Note: the PDK is modified. The flow below ran on IHP SG13G2 with a modified .lib file, in which the cells' delays, pin capacitances and power were randomly rescaled. The results are therefore not those of the original IHP SG13G2. The other PDK files (.lef, .gds, wire RC) are unchanged.

File: src/rtl/mux_serializer.sv
// 8-bit LSB-first serializer that drives a downstream 8:1 mux through s/word_q.
// Define MUX_SERIALIZER_PARITY_EN to append an even-parity bit after bit 7.
module mux_serializer #(
  parameter logic IDLE_LEVEL = 1'b0
) (
  input  logic       clk,
  input  logic       rst_n,
  input  logic [7:0] in_data,
  input  logic       in_valid,
  output logic       in_ready,
  input  logic       flush,
  output logic [2:0] s,
  output logic [7:0] word_q,
  output logic       ser_out,
  output logic       ser_vld,
  output logic       frame_done
);

`ifdef MUX_SERIALIZER_PARITY_EN
  typedef enum logic [1:0] {IDLE, SHIFT, PAR} state_t;
`else
  typedef enum logic [1:0] {IDLE, SHIFT} state_t;
`endif

  state_t state;

  always_ff @(posedge clk or negedge rst_n) begin
    if (!rst_n) begin
      state  <= IDLE;
      s      <= '0;
      word_q <= '0;
    end else if (flush) begin
      state <= IDLE;
      s     <= '0;
    end else begin
      case (state)
        IDLE: begin
          if (in_valid) begin
            word_q <= in_data;
            s      <= '0;
            state  <= SHIFT;
          end
        end
        SHIFT: begin
          if (s != 3'd7) begin
            s <= s + 3'd1;
          end else begin
`ifdef MUX_SERIALIZER_PARITY_EN
            state <= PAR;
`else
            state <= IDLE;
`endif
          end
        end
`ifdef MUX_SERIALIZER_PARITY_EN
        PAR:     state <= IDLE;
`endif
        default: state <= IDLE;
      endcase
    end
  end

  // An aborted frame never reports completion, even if flushed on its last bit.
  always_comb begin
    in_ready   = (state == IDLE) && !flush;
    ser_vld    = 1'b0;
    ser_out    = IDLE_LEVEL;
    frame_done = 1'b0;
    case (state)
      SHIFT: begin
        ser_vld = 1'b1;
        ser_out = word_q[s];
`ifndef MUX_SERIALIZER_PARITY_EN
        frame_done = (s == 3'd7) && !flush;
`endif
      end
`ifdef MUX_SERIALIZER_PARITY_EN
      PAR: begin
        ser_vld    = 1'b1;
        ser_out    = ^word_q;
        frame_done = !flush;
      end
`endif
      default: begin
        ser_vld = 1'b0;
      end
    endcase
  end

endmodule

File: config.mk
export PLATFORM = ihp-sg13g2
export DESIGN_NAME = mux_serializer
export DESIGN_NICKNAME = d
export VERILOG_FILES = /design/src/rtl/mux_serializer.sv
export SDC_FILE = /design/constraint.sdc
export NUM_CORES = 1
export LEC_CHECK = 0
export BUFFER_PORTS_ARGS = -buffer_cell sg13g2_buf_4
export CAP_MARGIN = 20
export CORE_AREA = 18 18 81 84
export CTS_BUF_LIST = sg13g2_buf_8
export DETAILED_ROUTE_END_ITERATION = 7
export DIE_AREA = 0 0 99 102
export LIB_FILES = /design/modified/sg13g2_stdcell_typ_1p20V_25C.lib
export SETUP_SLACK_MARGIN = 0.05
export SLEW_MARGIN = 5
export SYNTH_ARGS = -nofsm -noshare
export SYNTH_HDL_FRONTEND = slang
export SYNTH_SLANG_ARGS = --single-unit
File: constraint.sdc
create_clock -name clk -period 1.4 [get_ports clk]
set_input_delay 0.28 -clock clk [delete_from_list [all_inputs] [get_ports clk]]
set_output_delay 0.28 -clock clk [all_outputs]
set_load 0.01 [all_outputs]
File: ihp-sg13g2_excerpts/config.mk
# Excerpt of ihp-sg13g2/config.mk
# A value set with ?= is a default, which the design's own settings replace.
export DONT_USE_CELLS += \
sg13g2_lgcp_1 \
sg13g2_sighold \
sg13g2_slgcp_1 \
sg13g2_dfrbp_2
export IO_PLACER_V ?= Metal2
export IO_PLACER_H ?= Metal3
export MIN_ROUTING_LAYER    ?= Metal2
export MAX_ROUTING_LAYER    ?= Metal5
File: ihp-sg13g2_excerpts/tech.lef
# Excerpt of ihp-sg13g2/lef/sg13g2_tech.lef
LAYER Metal2
  TYPE ROUTING ;
  DIRECTION VERTICAL ;
  PITCH 0.48 ;
  WIDTH 0.20 ;
END Metal2
LAYER Metal3
  TYPE ROUTING ;
  DIRECTION HORIZONTAL ;
  PITCH 0.42 ;
  WIDTH 0.20 ;
END Metal3
LAYER Metal4
  TYPE ROUTING ;
  DIRECTION VERTICAL ;
  PITCH 0.48 ;
  WIDTH 0.20 ;
END Metal4
LAYER Metal5
  TYPE ROUTING ;
  DIRECTION HORIZONTAL ;
  PITCH 0.42 ;
  WIDTH 0.20 ;
END Metal5
# Excerpt of ihp-sg13g2/lef/sg13g2_stdcell.lef
SITE CoreSite
  CLASS CORE ;
  SIZE 0.48 BY 3.78 ;
END CoreSite
File: ihp-sg13g2_excerpts/setRC.tcl
# Excerpt of ihp-sg13g2/setRC.tcl
# Resistance in kohm and capacitance in pF, per um of wire. Final timing uses extracted values instead.
set_layer_rc -layer Metal2 -resistance 2.53519E-03 -capacitance 1.69121E-04
set_layer_rc -layer Metal3 -resistance 1.54329E-03 -capacitance 1.82832E-04
set_layer_rc -layer Metal4 -resistance 6.31424E-04 -capacitance 1.66454E-04
set_layer_rc -layer Metal5 -resistance 6.84051E-04 -capacitance 8.57431E-05
set_wire_rc -signal -resistance 2.07259E-03 -capacitance 1.73072E-04
set_wire_rc -clock -resistance 2.48603E-03 -capacitance 1.44812E-04
File: ihp-sg13g2_excerpts/modified/cells.lib
/* modified .lib: these are not the original PDK's values */
/* An excerpt, not the whole library; the values are the modified ones that the flow read. Cells:
   for some kinds of gate, the type with the most instances after synthesis (run 1). Some cells of
   the worst setup path after layout (run 1) are included. Delay tables are given for some arcs of
   that path, cut to the rows and columns near its slews and loads. Of an arc's conditions, only
   those that set its delay on the path are kept. Further tables are examples, with their first few
   index points only. Everything else is left out. */
/* /design/modified/sg13g2_stdcell_typ_1p20V_25C.lib (modified) */
library (sg13g2_stdcell_typ_1p20V_25C) {
  delay_model : table_lookup;
  capacitive_load_unit (1,pf);
  leakage_power_unit : "1pW";
  time_unit : "1ns";
  voltage_unit : "1V";
  input_threshold_pct_fall : 50;
  input_threshold_pct_rise : 50;
  nom_voltage : 1.2;
  output_threshold_pct_fall : 50;
  output_threshold_pct_rise : 50;
  slew_lower_threshold_pct_fall : 20;
  slew_lower_threshold_pct_rise : 20;
  slew_upper_threshold_pct_fall : 80;
  slew_upper_threshold_pct_rise : 80;
  power_lut_template (POWER_7x7ds1) {
    variable_1 : input_transition_time;
    variable_2 : total_output_net_capacitance;
  }
  lu_table_template (TIMING_DELAY_7x7ds1) {
    variable_1 : input_net_transition;
    variable_2 : total_output_net_capacitance;
  }
  power_lut_template (passive_POWER_7x1ds1) {
    variable_1 : input_transition_time;
  }
  cell (sg13g2_a21oi_1) {
    area : 9.072;
    cell_leakage_power : 84.713;
    pin (Y) {
      direction : "output";
      function : "!((A1*A2)+B1)";
      max_capacitance : 0.3;
    }
    pin (A1) {
      direction : "input";
      capacitance : 0.00247141;
    }
    pin (A2) {
      direction : "input";
      capacitance : 0.00250058;
    }
    pin (B1) {
      direction : "input";
      capacitance : 0.0023602;
    }
  }
  cell (sg13g2_a221oi_1) {
    area : 14.5152;
    pin (Y) {
      direction : "output";
      function : "!((A1*A2)+(B1*B2)+C1)";
      max_capacitance : 0.3;
      timing () {
        related_pin : "A1";
        timing_sense : negative_unate;
        timing_type : combinational;
        when : "(A2 * B1 * !B2 * !C1)";
        cell_rise (TIMING_DELAY_7x7ds1) {
          index_1 ("0.0186, 0.0966");
          index_2 ("0.001, 0.0234");
          values ( \
            "0.178339, 0.513274", \
            "0.225679, 0.564126" \
          );
        }
      }
    }
    pin (A1) {
      direction : "input";
      capacitance : 0.00243257;
    }
    pin (A2) {
      direction : "input";
      capacitance : 0.00246203;
    }
    pin (B1) {
      direction : "input";
      capacitance : 0.00239811;
    }
    pin (B2) {
      direction : "input";
      capacitance : 0.00247688;
    }
    pin (C1) {
      direction : "input";
      capacitance : 0.00234184;
    }
  }
  cell (sg13g2_buf_4) {
    area : 14.5152;
    pin (X) {
      direction : "output";
      function : "A";
      max_capacitance : 1.2;
      timing () {
        related_pin : "A";
        timing_sense : positive_unate;
        timing_type : combinational;
        cell_rise (TIMING_DELAY_7x7ds1) {
          index_1 ("0.174, 0.3294, 0.6408");
          index_2 ("0.001, 0.0936, 0.156");
          values ( \
            "0.1648, 0.256747, 0.307351", \
            "0.215779, 0.313951, 0.363274", \
            "0.290462, 0.398596, 0.449124" \
          );
        }
      }
    }
    pin (A) {
      direction : "input";
      capacitance : 0.00273959;
    }
  }
  cell (sg13g2_buf_8) {
    area : 23.5872;
    cell_leakage_power : 318.637;
    pin (X) {
      direction : "output";
      function : "A";
      max_capacitance : 2.4;
      internal_power () {
        related_pin : "A";
        rise_power (POWER_7x7ds1) {
          index_1 ("0.0186, 0.0966, 0.174");
          index_2 ("0.001, 0.1872, 0.312");
          values ( \
            "0.0202983, 0.0226198, 0.0227372", \
            "0.0198985, 0.0215048, 0.0220603", \
            "0.0201483, 0.0211686, 0.0212955" \
          );
        }
      }
    }
    pin (A) {
      direction : "input";
      capacitance : 0.00633868;
    }
  }
  cell (sg13g2_dfrbpq_1) {
    area : 48.9888;
    cell_leakage_power : 413.518;
    pin (Q) {
      direction : "output";
      function : "IQ";
      max_capacitance : 0.3;
    }
    pin (CLK) {
      direction : "input";
      capacitance : 0.00199417;
      internal_power () {
        rise_power (passive_POWER_7x1ds1) {
          index_1 ("0.0186, 0.0966");
          values ( \
            "0.00563387, 0.00543685" \
          );
        }
      }
    }
    pin (D) {
      direction : "input";
      capacitance : 0.00102213;
    }
    pin (RESET_B) {
      direction : "input";
      capacitance : 0.0036624;
    }
    ff (IQ,IQN) {
      clear : "RESET_B'";
      clocked_on : "CLK";
      next_state : "D";
    }
  }
  cell (sg13g2_dfrbpq_2) {
    area : 50.8032;
    pin (Q) {
      direction : "output";
      function : "IQ";
      max_capacitance : 0.6;
      timing () {
        related_pin : "CLK";
        timing_sense : non_unate;
        timing_type : rising_edge;
        cell_fall (TIMING_DELAY_7x7ds1) {
          index_1 ("0.0186, 0.0966");
          index_2 ("0.001, 0.0468");
          values ( \
            "0.220171, 0.302503", \
            "0.269772, 0.35201" \
          );
        }
      }
    }
    pin (CLK) {
      direction : "input";
      capacitance : 0.00200092;
    }
    pin (D) {
      direction : "input";
      capacitance : 0.00102476;
    }
    pin (RESET_B) {
      direction : "input";
      capacitance : 0.00369412;
    }
    ff (IQ,IQN) {
      clear : "RESET_B'";
      clocked_on : "CLK";
      next_state : "D";
    }
  }
  cell (sg13g2_inv_1) {
    area : 5.4432;
    cell_leakage_power : 44.1022;
    pin (Y) {
      direction : "output";
      function : "!(A)";
      max_capacitance : 0.3;
      timing () {
        related_pin : "A";
        timing_sense : negative_unate;
        timing_type : combinational;
        cell_fall (TIMING_DELAY_7x7ds1) {
          index_1 ("0.0186, 0.0966, 0.174");
          index_2 ("0.001, 0.0234");
          values ( \
            "0.022071, 0.0800845", \
            "0.0440495, 0.130813", \
            "0.0559515, 0.168603" \
          );
        }
      }
    }
    pin (A) {
      direction : "input";
      capacitance : 0.00301082;
    }
  }
  cell (sg13g2_mux2_1) {
    area : 18.144;
    cell_leakage_power : 147.803;
    pin (X) {
      direction : "output";
      function : "(!S*A0)+(S*A1)";
      max_capacitance : 0.3;
      internal_power () {
        related_pin : "S";
        rise_power (POWER_7x7ds1) {
          index_1 ("0.0186, 0.0966, 0.174");
          index_2 ("0.001, 0.0234");
          values ( \
            "0.00753372, 0.00784962", \
            "0.00745791, 0.00775779", \
            "0.00743201, 0.00767313" \
          );
        }
      }
    }
    pin (A0) {
      direction : "input";
      capacitance : 0.00283616;
    }
    pin (A1) {
      direction : "input";
      capacitance : 0.0029423;
    }
    pin (S) {
      direction : "input";
      capacitance : 0.00515132;
    }
  }
  cell (sg13g2_mux4_1) {
    area : 38.1024;
    pin (X) {
      direction : "output";
      function : "(A0*(!S0*!S1))+(A1*(S0*!S1))+(A2*(!S0*S1))+(A3*(S0*S1))";
      max_capacitance : 0.3;
      timing () {
        related_pin : "S0";
        timing_sense : negative_unate;
        timing_type : combinational;
        when : "(A2 * !A3 * S1)";
        cell_rise (TIMING_DELAY_7x7ds1) {
          index_1 ("0.0186, 0.0966");
          index_2 ("0.001, 0.0234");
          values ( \
            "0.221482, 0.323067", \
            "0.268481, 0.370477" \
          );
        }
      }
    }
    pin (A0) {
      direction : "input";
      capacitance : 0.00283805;
    }
    pin (A1) {
      direction : "input";
      capacitance : 0.00281493;
    }
    pin (A2) {
      direction : "input";
      capacitance : 0.00283667;
    }
    pin (A3) {
      direction : "input";
      capacitance : 0.00289967;
    }
    pin (S0) {
      direction : "input";
      capacitance : 0.00841376;
    }
    pin (S1) {
      direction : "input";
      capacitance : 0.00511841;
    }
  }
  cell (sg13g2_nand2b_1) {
    area : 9.072;
    cell_leakage_power : 78.457;
    pin (Y) {
      direction : "output";
      function : "!(!A_N*B)";
      max_capacitance : 0.3;
      timing () {
        related_pin : "A_N";
        timing_sense : positive_unate;
        timing_type : combinational;
        cell_rise (TIMING_DELAY_7x7ds1) {
          index_1 ("0.0186, 0.0966");
          index_2 ("0.001, 0.0234, 0.039");
          values ( \
            "0.0802184, 0.181047, 0.248069", \
            "0.131579, 0.233287, 0.300597" \
          );
        }
      }
    }
    pin (A_N) {
      direction : "input";
      capacitance : 0.00186101;
    }
    pin (B) {
      direction : "input";
      capacitance : 0.00251106;
    }
  }
  cell (sg13g2_nor2b_1) {
    area : 9.072;
    cell_leakage_power : 76.8522;
    pin (Y) {
      direction : "output";
      function : "!(A+!B_N)";
      max_capacitance : 0.3;
      timing () {
        related_pin : "A";
        timing_sense : negative_unate;
        timing_type : combinational;
        cell_rise (TIMING_DELAY_7x7ds1) {
          index_1 ("0.0186, 0.0966, 0.174");
          index_2 ("0.001, 0.0234");
          values ( \
            "0.0370881, 0.176492", \
            "0.0611668, 0.213528", \
            "0.0741471, 0.248642" \
          );
        }
      }
    }
    pin (A) {
      direction : "input";
      capacitance : 0.00304042;
    }
    pin (B_N) {
      direction : "input";
      capacitance : 0.00235657;
    }
  }
  cell (sg13g2_o21ai_1) {
    area : 9.072;
    cell_leakage_power : 56.988;
    pin (Y) {
      direction : "output";
      function : "!((A1+A2)*B1)";
      max_capacitance : 0.3;
      timing () {
        related_pin : "A1";
        timing_sense : negative_unate;
        timing_type : combinational;
        cell_rise (TIMING_DELAY_7x7ds1) {
          index_1 ("0.0186, 0.0966, 0.174");
          index_2 ("0.001, 0.0234, 0.039");
          values ( \
            "0.127667, 0.427128, 0.632179", \
            "0.182115, 0.489021, 0.694614", \
            "0.217518, 0.541991, 0.748336" \
          );
        }
      }
    }
    pin (A1) {
      direction : "input";
      capacitance : 0.00266352;
    }
    pin (A2) {
      direction : "input";
      capacitance : 0.00263907;
    }
    pin (B1) {
      direction : "input";
      capacitance : 0.00253561;
    }
  }
  cell (sg13g2_or3_2) {
    area : 14.5152;
    cell_leakage_power : 100.527;
    pin (X) {
      direction : "output";
      function : "(A+B+C)";
      max_capacitance : 0.6;
      timing () {
        related_pin : "A";
        timing_sense : positive_unate;
        timing_type : combinational;
        cell_rise (TIMING_DELAY_7x7ds1) {
          index_1 ("0.0186, 0.0966");
          index_2 ("0.001, 0.0468");
          values ( \
            "0.109469, 0.217745", \
            "0.17382, 0.283135" \
          );
        }
      }
    }
    pin (A) {
      direction : "input";
      capacitance : 0.00180998;
    }
    pin (B) {
      direction : "input";
      capacitance : 0.00176508;
    }
    pin (C) {
      direction : "input";
      capacitance : 0.0016777;
    }
  }
}
The following results are with the modified .lib, not the original.
== Use of the excerpt's cells after synthesis (run 1) ==
Instances and area
  dfrbpq_1: count 12, area 587.9 µm²
  mux2_1: count 10, area 181.4 µm²
  nor2b_1: count 4, area 36.3 µm²
  o21ai_1: count 4, area 36.3 µm²
  buf_8: count 2, area 47.2 µm²
  a21oi_1: count 2, area 18.1 µm²
  nand2b_1: count 2, area 18.1 µm²
  inv_1: count 2, area 10.9 µm²
  mux4_1: count 1, area 38.1 µm²
  a221oi_1: count 1, area 14.5 µm²
  buf_4: count 1, area 14.5 µm²
  or3_2: count 1, area 14.5 µm²
  types not in the excerpt (6): count 10, area 83.5 µm²
  total: count 52, area 1101.3 µm²

== Slew, load and delay along the final worst setup path (run 1) ==
Loads are pin plus wire capacitance. Wire resistance can move a delay away from a plain table lookup.
Launch
  path kind: flip-flop to output port
  clock arrival at the launching flip-flop: 0.1438 ns
Arc by arc
  dfrbpq_2: pins CLK -> Q, edge in and out rise -> fall, input wire delay 0.0000 ns, input slew 0.0290 ns, output load 0.0232 pF, arc delay 0.2666 ns
  mux4_1: pins S0 -> X, edge in and out fall -> rise, input wire delay 0.0001 ns, input slew 0.0635 ns, output load 0.0036 pF, arc delay 0.2601 ns
  inv_1: pins A -> Y, edge in and out rise -> fall, input wire delay 0.0000 ns, input slew 0.0465 ns, output load 0.0055 pF, arc delay 0.0435 ns
  a221oi_1: pins A1 -> Y, edge in and out fall -> rise, input wire delay 0.0001 ns, input slew 0.0305 ns, output load 0.0070 pF, arc delay 0.2748 ns
  buf_4: pins A -> X, edge in and out rise -> rise, input wire delay 0.0001 ns, input slew 0.2644 ns, output load 0.0138 pF, arc delay 0.2076 ns
At the end point
  data arrival time: 1.1970 ns
  data required time: 1.1200 ns
  slack: -0.0770 ns

The following results are with the modified .lib, not the original.
==> results.json, run 1 <==
{
  "critical-path-slowest-cell": "sg13g2_dfrbpq_2",
  "regToRegEndpoint": "s[0]",
  "worst_r2r_path_depth": 4,
  "synthesis.instances": 52,
  "hold_start": "flush",
  "detailedPlacementHpwl_um": 1950,
  "latest_clock_arrival_within_the_worst_skew_pair_ns": 0.14,
  "gr-usage-metal4_pct": 0,
  "power.net_switching_uw": 143,
  "crit_path_max_incr_delay_ns": 0.27,
  "synthesis.nets": 64,
  "swShare_pct": 25.3,
  "finalNetCount": 99,
  "grt_use_metal2_pct": 8.18,
  "postLayoutSetupSlackWorst_ns": -0.0770,
  "placement.cell_area_um2": 1450,
  "first_global_vias": 501,
  "skew_ns": 0.00209,
  "vdd.ir_drop.worst_uv": 1790,
  "die_height_um": 102,
  "post_route_non_filler_standard_cell_count": 85,
  "rows": 17,
  "grt_util_metal3_pct": 6.13,
  "syn_area_um2": 1100,
  "rsz0062_at_grt": "true",
  "worst_hold_slack_ns": 0.319,
  "clock_tree.root_cell": "sg13g2_buf_8",
  "grt_antenna_before_repair": 0,
  "maxCapViolCount": 0,
  "final-max-slew-violation-count": 0,
  "clk_transition_reported_paths_ns": 0.03,
  "failing_checks": "negative setup slack",
  "ys_warn_count": 1,
  "reg2reg_setup_slack_ns": 0.17,
  "n_fill_cell": 254,
  "worst_path_max_fanout": 5,
  "cp-end-kind": "output pin",
  "timing_hold_violations_final": 0,
  "fmax_ghz": 0.677,
  "clk_pwr_share_pct": 27.0,
  "worst_ep_required_time_ns": 1.12,
  "hold_path.class": "in -> reg",
  "startpoint": "s[2]",
  "crit_type": "reg -> out",
  "p_seq_share_pct": 51.2,
  "synth_area_per_cell_um2": 21.2,
  "postSynthRegisterBits": 12,
  "powerDensity_nw_per_um2": 367,
  "place.gp.congestion": 0.483,
  "finalPower_uw": 567,
  "h-tree-depth": 1,
  "setup.worst_path.start_class": "flop",
  "place.detailed.instances": 79,
  "syn2layout_area_growth_pct": 40.2,
  "internal_power_uw": 423,
  "taps": 0,
  "hold-path-cell-count": 2,
  "hold-path-endpoint": "state[0]",
  "cts-buffers-inserted": 3,
  "layout_min_cycle_time_ns": 1.48,
  "globalRoute.busiestLayer": "Metal2",
  "initial_util_pct": 27.5,
  "drive_above_1_share_pct": 40.0,
  "insertedDiodeCount": 0,
  "timing.slew.headroom_pct": 89.5,
  "synthDistinctLibCells": 18,
  "wirelength_um": 2410,
  "reg2reg_from": "state[0]",
  "floorplan.die_area_um2": 10100,
  "drc": 0,
  "die_w_um": 99,
  "detail_route.first_pass.iterations": 4,
  "route.detailed.vias_per_inst": 5.75,
  "critPathArrivalTime_ns": 1.20,
  "tritoncts_clock_tree": "built",
  "cp_cell_sequence": "mux4_1 > inv_1 > a221oi_1 > buf_4",
  "avgRoutedWirePerCell_um": 28.3,
  "stdcell_area_um2": 1540,
  "final.period_utilization_pct": 106,
  "fanout_violations": 0,
  "grt_pass1_wl_um": 3690,
  "detail-route-antenna-nets": 0,
  "preCtsSetupSlack_ns": 0.0963,
  "groute.usage.overall_pct": 3.54,
  "timing_worst_slew_pin_value_ns": 0.264,
  "cts_sinks": 12,
  "power.leakage_uw": 0.0873,
  "grt_max_degree": 8,
  "core_region_area_um2": 4010,
  "drt_iter0_drc": 45,
  "ys_seq_area_share_pct": 53.4,
  "combPwrFrac_pct": 21.8,
  "cts-root-to-sink-buffers": 2,
  "port_buffers": 26,
  "vias": 489,
  "boundaryPins": 27,
  "setup_viol_count_final": 1,
  "grt_remaining_overflow": 0,
  "status": "finished, violations left"
}
power by group through the flow:
stage               clock (uW)  sequential [uW]  combinational, uW
floorplan                    0              296               51.7
global route               177              297                138
global placement             0              295                121
detailed placement           0              295                123
finish                     153              290                123
CTS                        159              293                124
worst max-delay path: cells and delay by family, from the launching register on:
family	cells	cell delay, ns
multiplexers	1	0.26
AO/OA/AOI/OAI	1	0.27
flip-flops	1	0.27
buffers and inverters	2	0.25
sequential cells by signal, summed over array words and instances, names as in the netlist:
signal and count:
state 1, word_q 8, s 3
cell usage after synthesis:
| library cell | count | area share [%] |
|---|---|---|
| sg13g2_buf_8 | 2 | 4.3 |
| sg13g2_dfrbpq_1 | 12 | 53 |
| sg13g2_nor2b_1 | 4 | 3.3 |
| sg13g2_mux2_1 | 10 | 16 |
| sg13g2_inv_1 | 2 | 0.99 |
| sg13g2_or3_2 | 1 | 1.3 |
| sg13g2_nor2_1 | 4 | 2.6 |
| sg13g2_or2_1 | 1 | 0.82 |
| sg13g2_a221oi_1 | 1 | 1.3 |
| sg13g2_o21ai_1 | 4 | 3.3 |
| sg13g2_nand3_1 | 2 | 1.6 |
| sg13g2_buf_4 | 1 | 1.3 |
| sg13g2_nand2b_1 | 2 | 1.6 |
| sg13g2_nor4_1 | 1 | 0.99 |
| sg13g2_mux4_1 | 1 | 3.5 |
| sg13g2_buf_2 | 1 | 0.82 |
| sg13g2_nand2_1 | 1 | 0.66 |
| sg13g2_a21oi_1 | 2 | 1.6 |
per-layer routing:
| metal | share of wire [%] | wire (um) |
|---|---|---|
| Metal2 | 49 | 1190 |
| Metal4 | 1.0 | 25 |
| Metal3 | 50 | 1190 |
| Metal5 | 0 | 0 |
cell usage in the layout, fill, tap and decap left out:
master / netlist / final
sg13g2_nor4_1: 1 / 1
sg13g2_or2_1: 1 / 1
sg13g2_o21ai_1: 4 / 4
sg13g2_a21oi_1: 2 / 2
sg13g2_nand2b_1: 2 / 2
sg13g2_a221oi_1: 1 / 1
sg13g2_mux2_1: 10 / 10
sg13g2_inv_1: 2 / 2
sg13g2_buf_4: 1 / 26
sg13g2_dfrbpq_1: 12 / 9
sg13g2_buf_1: 0 / 7
sg13g2_or3_2: 1 / 1
sg13g2_buf_2: 1 / 1
sg13g2_dfrbpq_2: 0 / 3
sg13g2_nor2b_1: 4 / 4
sg13g2_nor2_1: 4 / 4
sg13g2_mux4_1: 1 / 1
sg13g2_nand3_1: 2 / 2
sg13g2_buf_8: 2 / 3
sg13g2_nand2_1: 1 / 1
layout make-up:
class	instances	area, um2	area share [%]
clock buffer	3	70.8	4.58
timing repair buffer	34	437	28.3
multi-input combinational	34	432	28.0
inverter	2	10.9	0.705
sequential	12	593	38.4
worst max-delay path by stage:
stage                     endpoint  slack [ns]  cells after the start
after floorplan            ser_out        0.16                      4
after global placement     ser_out        0.11                      4
after detailed placement   ser_out         0.1                      4
after CTS                  ser_out       -0.01                      4
after global routing       ser_out       -0.14                      4
final                      ser_out       -0.08                      4
logic make-up after synthesis:
logic type	share of synthesized area [%]
AND/OR/NAND/NOR	13.0
buffers and inverters	7.41
AO/OA/AOI/OAI	6.26
flip-flops	53.4
multiplexers	19.9
repair_timing:
item                                   in CTS  in global routing
endpoints found under the hold margin       0                  0
gates resized for setup                     1                  2
setup buffers                               0                  3
pin swaps                                   1                  2
gates cloned                                0                  0
hold buffers                                0                  0
setup endpoints to repair                   1                  2
metrics by stage:
step / setup TNS [ns] / utilization (%)
after floorplan: 0 / -
after global placement: 0 / 36.1
after detailed placement: 0 / 36.1
after CTS: -0.0145 / 37.9
after global routing: -0.137 / 38.5
final: -0.0770 / 38.5
(Power assumes the default switching activity.)
==> inputs of run 2 (changes only) <==
Settings changed: CORE_AREA 18 18 81 84 to 20 20 83 86, DIE_AREA 0 0 99 102 to 0 0 103 106.
The following results are with the modified .lib, not the original.
==> results.json, run 2 (synthesis results as in run 1) <==
{
  "status": "finished, violations left",
  "failing_checks": "negative setup slack",
  "cts-hold-fix-buffers": 0,
  "insertedDiodeCount": 0,
  "fanout_violations": 0,
  "fmax_ghz": 0.699,
  "stdcell_area_um2": 1530,
  "crit_type": "reg -> out",
  "boundaryPins": 27,
  "latest_clock_arrival_within_the_worst_skew_pair_ns": 0.14,
  "port_buffers": 26,
  "cts_setup_buffers": 0,
  "wl_metal4_um": 0,
  "power.leakage_uw": 0.0802,
  "routed.top_layer": "Metal3",
  "placement.cell_area_um2": 1440,
  "finalNetCount": 96,
  "grt_max_degree": 9,
  "drc": 0,
  "clock_tree.root_cell": "sg13g2_buf_8",
  "preCtsSetupSlack_ns": 0.0630,
  "syn2layout_area_growth_pct": 38.6,
  "timing_hold_violations_final": 0,
  "layout_min_cycle_time_ns": 1.43,
  "initial_util_pct": 29.2,
  "cp-end-kind": "output pin",
  "die_w_um": 103,
  "timing.slew.headroom_pct": 89.8,
  "die_height_um": 106,
  "rows": 16,
  "first_global_vias": 503,
  "final.period_utilization_pct": 102,
  "groute.usage.overall_pct": 3.06,
  "taps": 0,
  "detailedPlacementHpwl_um": 1810,
  "setup.worst_path.start_class": "flop",
  "place.gp.congestion": 0.526,
  "avgRoutedWirePerCell_um": 26.9,
  "largest_register_ffs": 8,
  "grt_antenna_before_repair": 0,
  "cts-buffers-inserted": 3,
  "rsz0062_at_grt": "true",
  "finalPower_uw": 562,
  "setup_tns_ns": -0.0313,
  "route.detailed.vias_per_inst": 5.44,
  "skew_ns": 0.00397,
  "reg2reg_setup_slack_ns": 0.21,
  "floorplan.die_area_um2": 10900,
  "tritoncts_clock_tree": "built",
  "worst_ep_required_time_ns": 1.12,
  "vias": 446,
  "detail_route.first_pass.iterations": 2,
  "hold_path.class": "in -> reg",
  "h-tree-depth": 1,
  "final_cell_mix": "sg13g2_buf_4 (26), sg13g2_mux2_1 (10), sg13g2_dfrbpq_1 (9)",
  "detail-route-antenna-nets": 0,
  "hold-path-cell-count": 2,
  "powerDensity_nw_per_um2": 368,
  "routedLengthmetal2_um": 1030,
  "wl_metal3_um": 1180,
  "critPathArrivalTime_ns": 1.15,
  "cts-root-to-sink-buffers": 2,
  "postLayoutSetupSlackWorst_ns": -0.0313,
  "clk_transition_reported_paths_ns": 0.03,
  "grt_remaining_overflow": 0,
  "setup_viol_count_final": 1,
  "core_region_area_um2": 3770,
  "cts_sinks": 12,
  "timing_worst_slew_pin_value_ns": 0.255,
  "wirelength_um": 2210,
  "maxCapViolCount": 0,
  "drive_above_1_share_pct": 42.7,
  "worst_path_max_fanout": 5,
  "grt_pass1_wl_um": 3430,
  "layout_commonest_cell": "sg13g2_buf_4",
  "top_register": "word_q",
  "vdd.ir_drop.worst_uv": 5240,
  "largestRegisters": "word_q x8, s x3, state x1",
  "drt_iter0_drc": 23,
  "worst_r2r_path_depth": 4,
  "final-max-slew-violation-count": 0
}
-- run 2: layout make-up --
class                   count  area, um2
fillers                   241       2250
flip-flops and latches     12        593
inverters                   2       10.9
multi-input cells          34        435
repair buffers             31        415
clock buffers               3       70.8
-- run 2: stage by stage --
| stage | util, % | cells | hold slack [ns] |
|---|---|---|---|
| floorplan | - | 52 | 0.344 |
| global placement | 38.3 | 79 | 0.424 |
| detailed placement | 38.3 | 79 | 0.428 |
| CTS | 40.2 | 82 | 0.316 |
| global route | 40.4 | 82 | 0.329 |
| finish | 40.4 | 82 | 0.314 |
-- run 2: power by group --
group	internal, uW	switching [uW]	total, uW
Clock	86.5	66.1	153
Combinational	69.0	49.3	118
Sequential	267	24.0	291
Total	422	139	562
-- run 2: per-layer routing --
layer,up-vias,GRT usage [%]
Metal5,-,0
Metal4,0,0
Metal3,0,5.56
Metal2,196,6.85
Metal1,250,-
-- run 2: repair_timing --
item / CTS / global route
pin swaps: 1 / 1
setup endpoints to repair: 1 / 11
gates resized for setup: 2 / 3
-- run 2: worst max-delay path, cell delays in order (launching register included) --
cell	delay, ns
sg13g2_dfrbpq_2	0.27
sg13g2_mux4_1	0.26
sg13g2_inv_1	0.04
sg13g2_a221oi_1	0.24
sg13g2_buf_4	0.19
-- run 2: final timing paths --
path,start,to
setup / recovery,s[2],ser_out
hold / removal,flush,s[2]
setup reg to reg,state[0],s[0]
hold reg to reg,word_q[6],word_q[6]
max in group asynchronous,rst_n,word_q[0]
min in group asynchronous,rst_n,s[0]
==> inputs of run 3 (changes only) <==
Clock period 1.4 ns to 1.71 ns, I/O delays scaled along.
The following results are with the modified .lib, not the original.
==> results.json, run 3 (synthesis results as in run 1) <==
{
  "latest_clock_arrival_within_the_worst_skew_pair_ns": 0.14,
  "floorplan.die_area_um2": 10900,
  "status": "finished clean",
  "setup_viol_count_final": 0,
  "tritoncts_clock_tree": "built",
  "h-tree-depth": 1,
  "cts-buffers-inserted": 3,
  "top_register": "word_q",
  "setup_tns_ns": 0,
  "startpoint": "s[2]",
  "initial_util_pct": 29.2,
  "fanout_violations": 0,
  "drt_iter0_drc": 57,
  "first_global_vias": 476,
  "wl_metal4_um": 5,
  "crit_type": "reg -> out",
  "final_cell_mix": "sg13g2_buf_4 (26), sg13g2_dfrbpq_1 (12), sg13g2_mux2_1 (10)",
  "vdd.ir_drop.worst_uv": 3870,
  "clk_transition_reported_paths_ns": 0.03,
  "skew_ns": 0.0000533,
  "timing.slew.headroom_pct": 81.9,
  "cts_sinks": 12,
  "combPwrFrac_pct": 20.9,
  "core_region_area_um2": 3770,
  "rows": 16,
  "place.gp.congestion": 0.528,
  "critPathArrivalTime_ns": 1.28,
  "rsz0062_at_grt": "false",
  "detail-route-antenna-nets": 0,
  "final-max-slew-violation-count": 0,
  "critical-path-slowest-cell": "sg13g2_dfrbpq_1",
  "swShare_pct": 24.1,
  "grt_remaining_overflow": 0,
  "boundaryPins": 27,
  "cts-hold-fix-buffers": 0,
  "drc": 0,
  "maxCapViolCount": 0,
  "detailedPlacementHpwl_um": 1830,
  "largestRegisters": "word_q x8, s x3, state x1",
  "reg2reg_setup_slack_ns": 0.42,
  "cts_setup_buffers": 0,
  "grt_max_degree": 9,
  "clock_tree.root_cell": "sg13g2_buf_8",
  "vias": 448,
  "hold-path-endpoint": "s[2]",
  "die_w_um": 103,
  "detail_route.first_pass.iterations": 2,
  "die_height_um": 106,
  "groute.usage.overall_pct": 2.93,
  "layout_min_cycle_time_ns": 1.62,
  "insertedDiodeCount": 0,
  "hold_start": "flush",
  "cts-root-to-sink-buffers": 2,
  "internal_power_uw": 345,
  "avgRoutedWirePerCell_um": 26.8,
  "wirelength_um": 2140,
  "grt_pass1_wl_um": 3280,
  "setup.worst_path.start_class": "flop",
  "cp-end-kind": "output pin",
  "powerDensity_nw_per_um2": 303,
  "drive_above_1_share_pct": 37.5,
  "grt_antenna_before_repair": 0,
  "timing_worst_slew_pin_value_ns": 0.453,
  "p_seq_share_pct": 52.4,
  "timing_hold_violations_final": 0,
  "finalNetCount": 94,
  "clk_pwr_share_pct": 26.7,
  "utilization_after_layout_pct": 39.8,
  "layout_commonest_cell": "sg13g2_buf_4",
  "worst_r2r_path_depth": 3,
  "stdcell_area_um2": 1500,
  "finalPower_uw": 455,
  "final.period_utilization_pct": 94.7,
  "placement.cell_area_um2": 1430,
  "hold-path-cell-count": 2,
  "route.detailed.vias_per_inst": 5.60,
  "worst_path_max_fanout": 6,
  "reg2reg_from": "s[0]",
  "power.net_switching_uw": 110,
  "cp_cell_sequence": "mux4_1 > inv_1 > a221oi_1 > buf_4",
  "syn2layout_area_growth_pct": 36.2,
  "largest_register_ffs": 8,
  "taps": 0,
  "worst_ep_required_time_ns": 1.37,
  "crit_path_max_incr_delay_ns": 0.30,
  "fmax_ghz": 0.618,
  "wl_metal3_um": 1160,
  "n_fill_cell": 248,
  "regToRegEndpoint": "s[0]",
  "power.leakage_uw": 0.0801,
  "hold_path.class": "in -> reg",
  "postCtsResizedCells": 0,
  "routedLengthmetal2_um": 983,
  "port_buffers": 26
}
run 3: cell types whose count changed in the layout (fill, tap and decap cells not counted), sizes merged:
cell / change
buf: -2
run 3: area by class of cell:
class                      count  area, um2  area share (%)
timing repair buffer          29        399            26.6
multi-input combinational     34        432            28.8
sequential                    12        588            39.2
clock buffer                   3       70.8            4.72
inverter                       2       10.9           0.726
run 3: power groups by stage:
| stage | clock (uW) | sequential [uW] | combinational [uW] |
|---|---|---|---|
| after CTS | 125 | 240 | 98.6 |
| final | 121 | 238 | 95.2 |
| after detailed placement | 0 | 241 | 98.7 |
| after global routing | 135 | 243 | 105 |
| after floorplan | 0 | 243 | 42.3 |
| after global placement | 0 | 240 | 97.2 |
run 3: worst max-delay path by stage:
stage / to / slack, ns
after floorplan: ser_out / 0.41
after global placement: ser_out / 0.25
after detailed placement: ser_out / 0.26
after CTS: ser_out / 0.09
after global routing: ser_out / 0.06
final: ser_out / 0.09
run 3: per-stage QoR:
step           hold WS (ns)  setup slack (ns)  instances
2_1_floorplan         0.406             0.406         52
3_3_place_gp          0.423             0.245         77
3_5_place_dp          0.430             0.261         77
4_1_cts               0.374            0.0896         80
5_1_grt               0.375            0.0594         80
6_report              0.376            0.0908         80
run 3: worst max-delay path: cells and delay by family, from the launching register on:
| family | cells | cell delay [ns] |
|---|---|---|
| AOI/OAI and AO/OA | 1 | 0.29 |
| buffers and inverters | 2 | 0.25 |
| DFF | 1 | 0.30 |
| muxes | 1 | 0.29 |
run 3: per-layer routing:
metal / share of wire, % / GRT usage (%) / vias to the layer above
Metal5: 0 / 0 / -
Metal4: 0.23 / 0 / 0
Metal3: 54 / 5.33 / 2
Metal2: 46 / 6.53 / 198
Metal1: - / - / 248
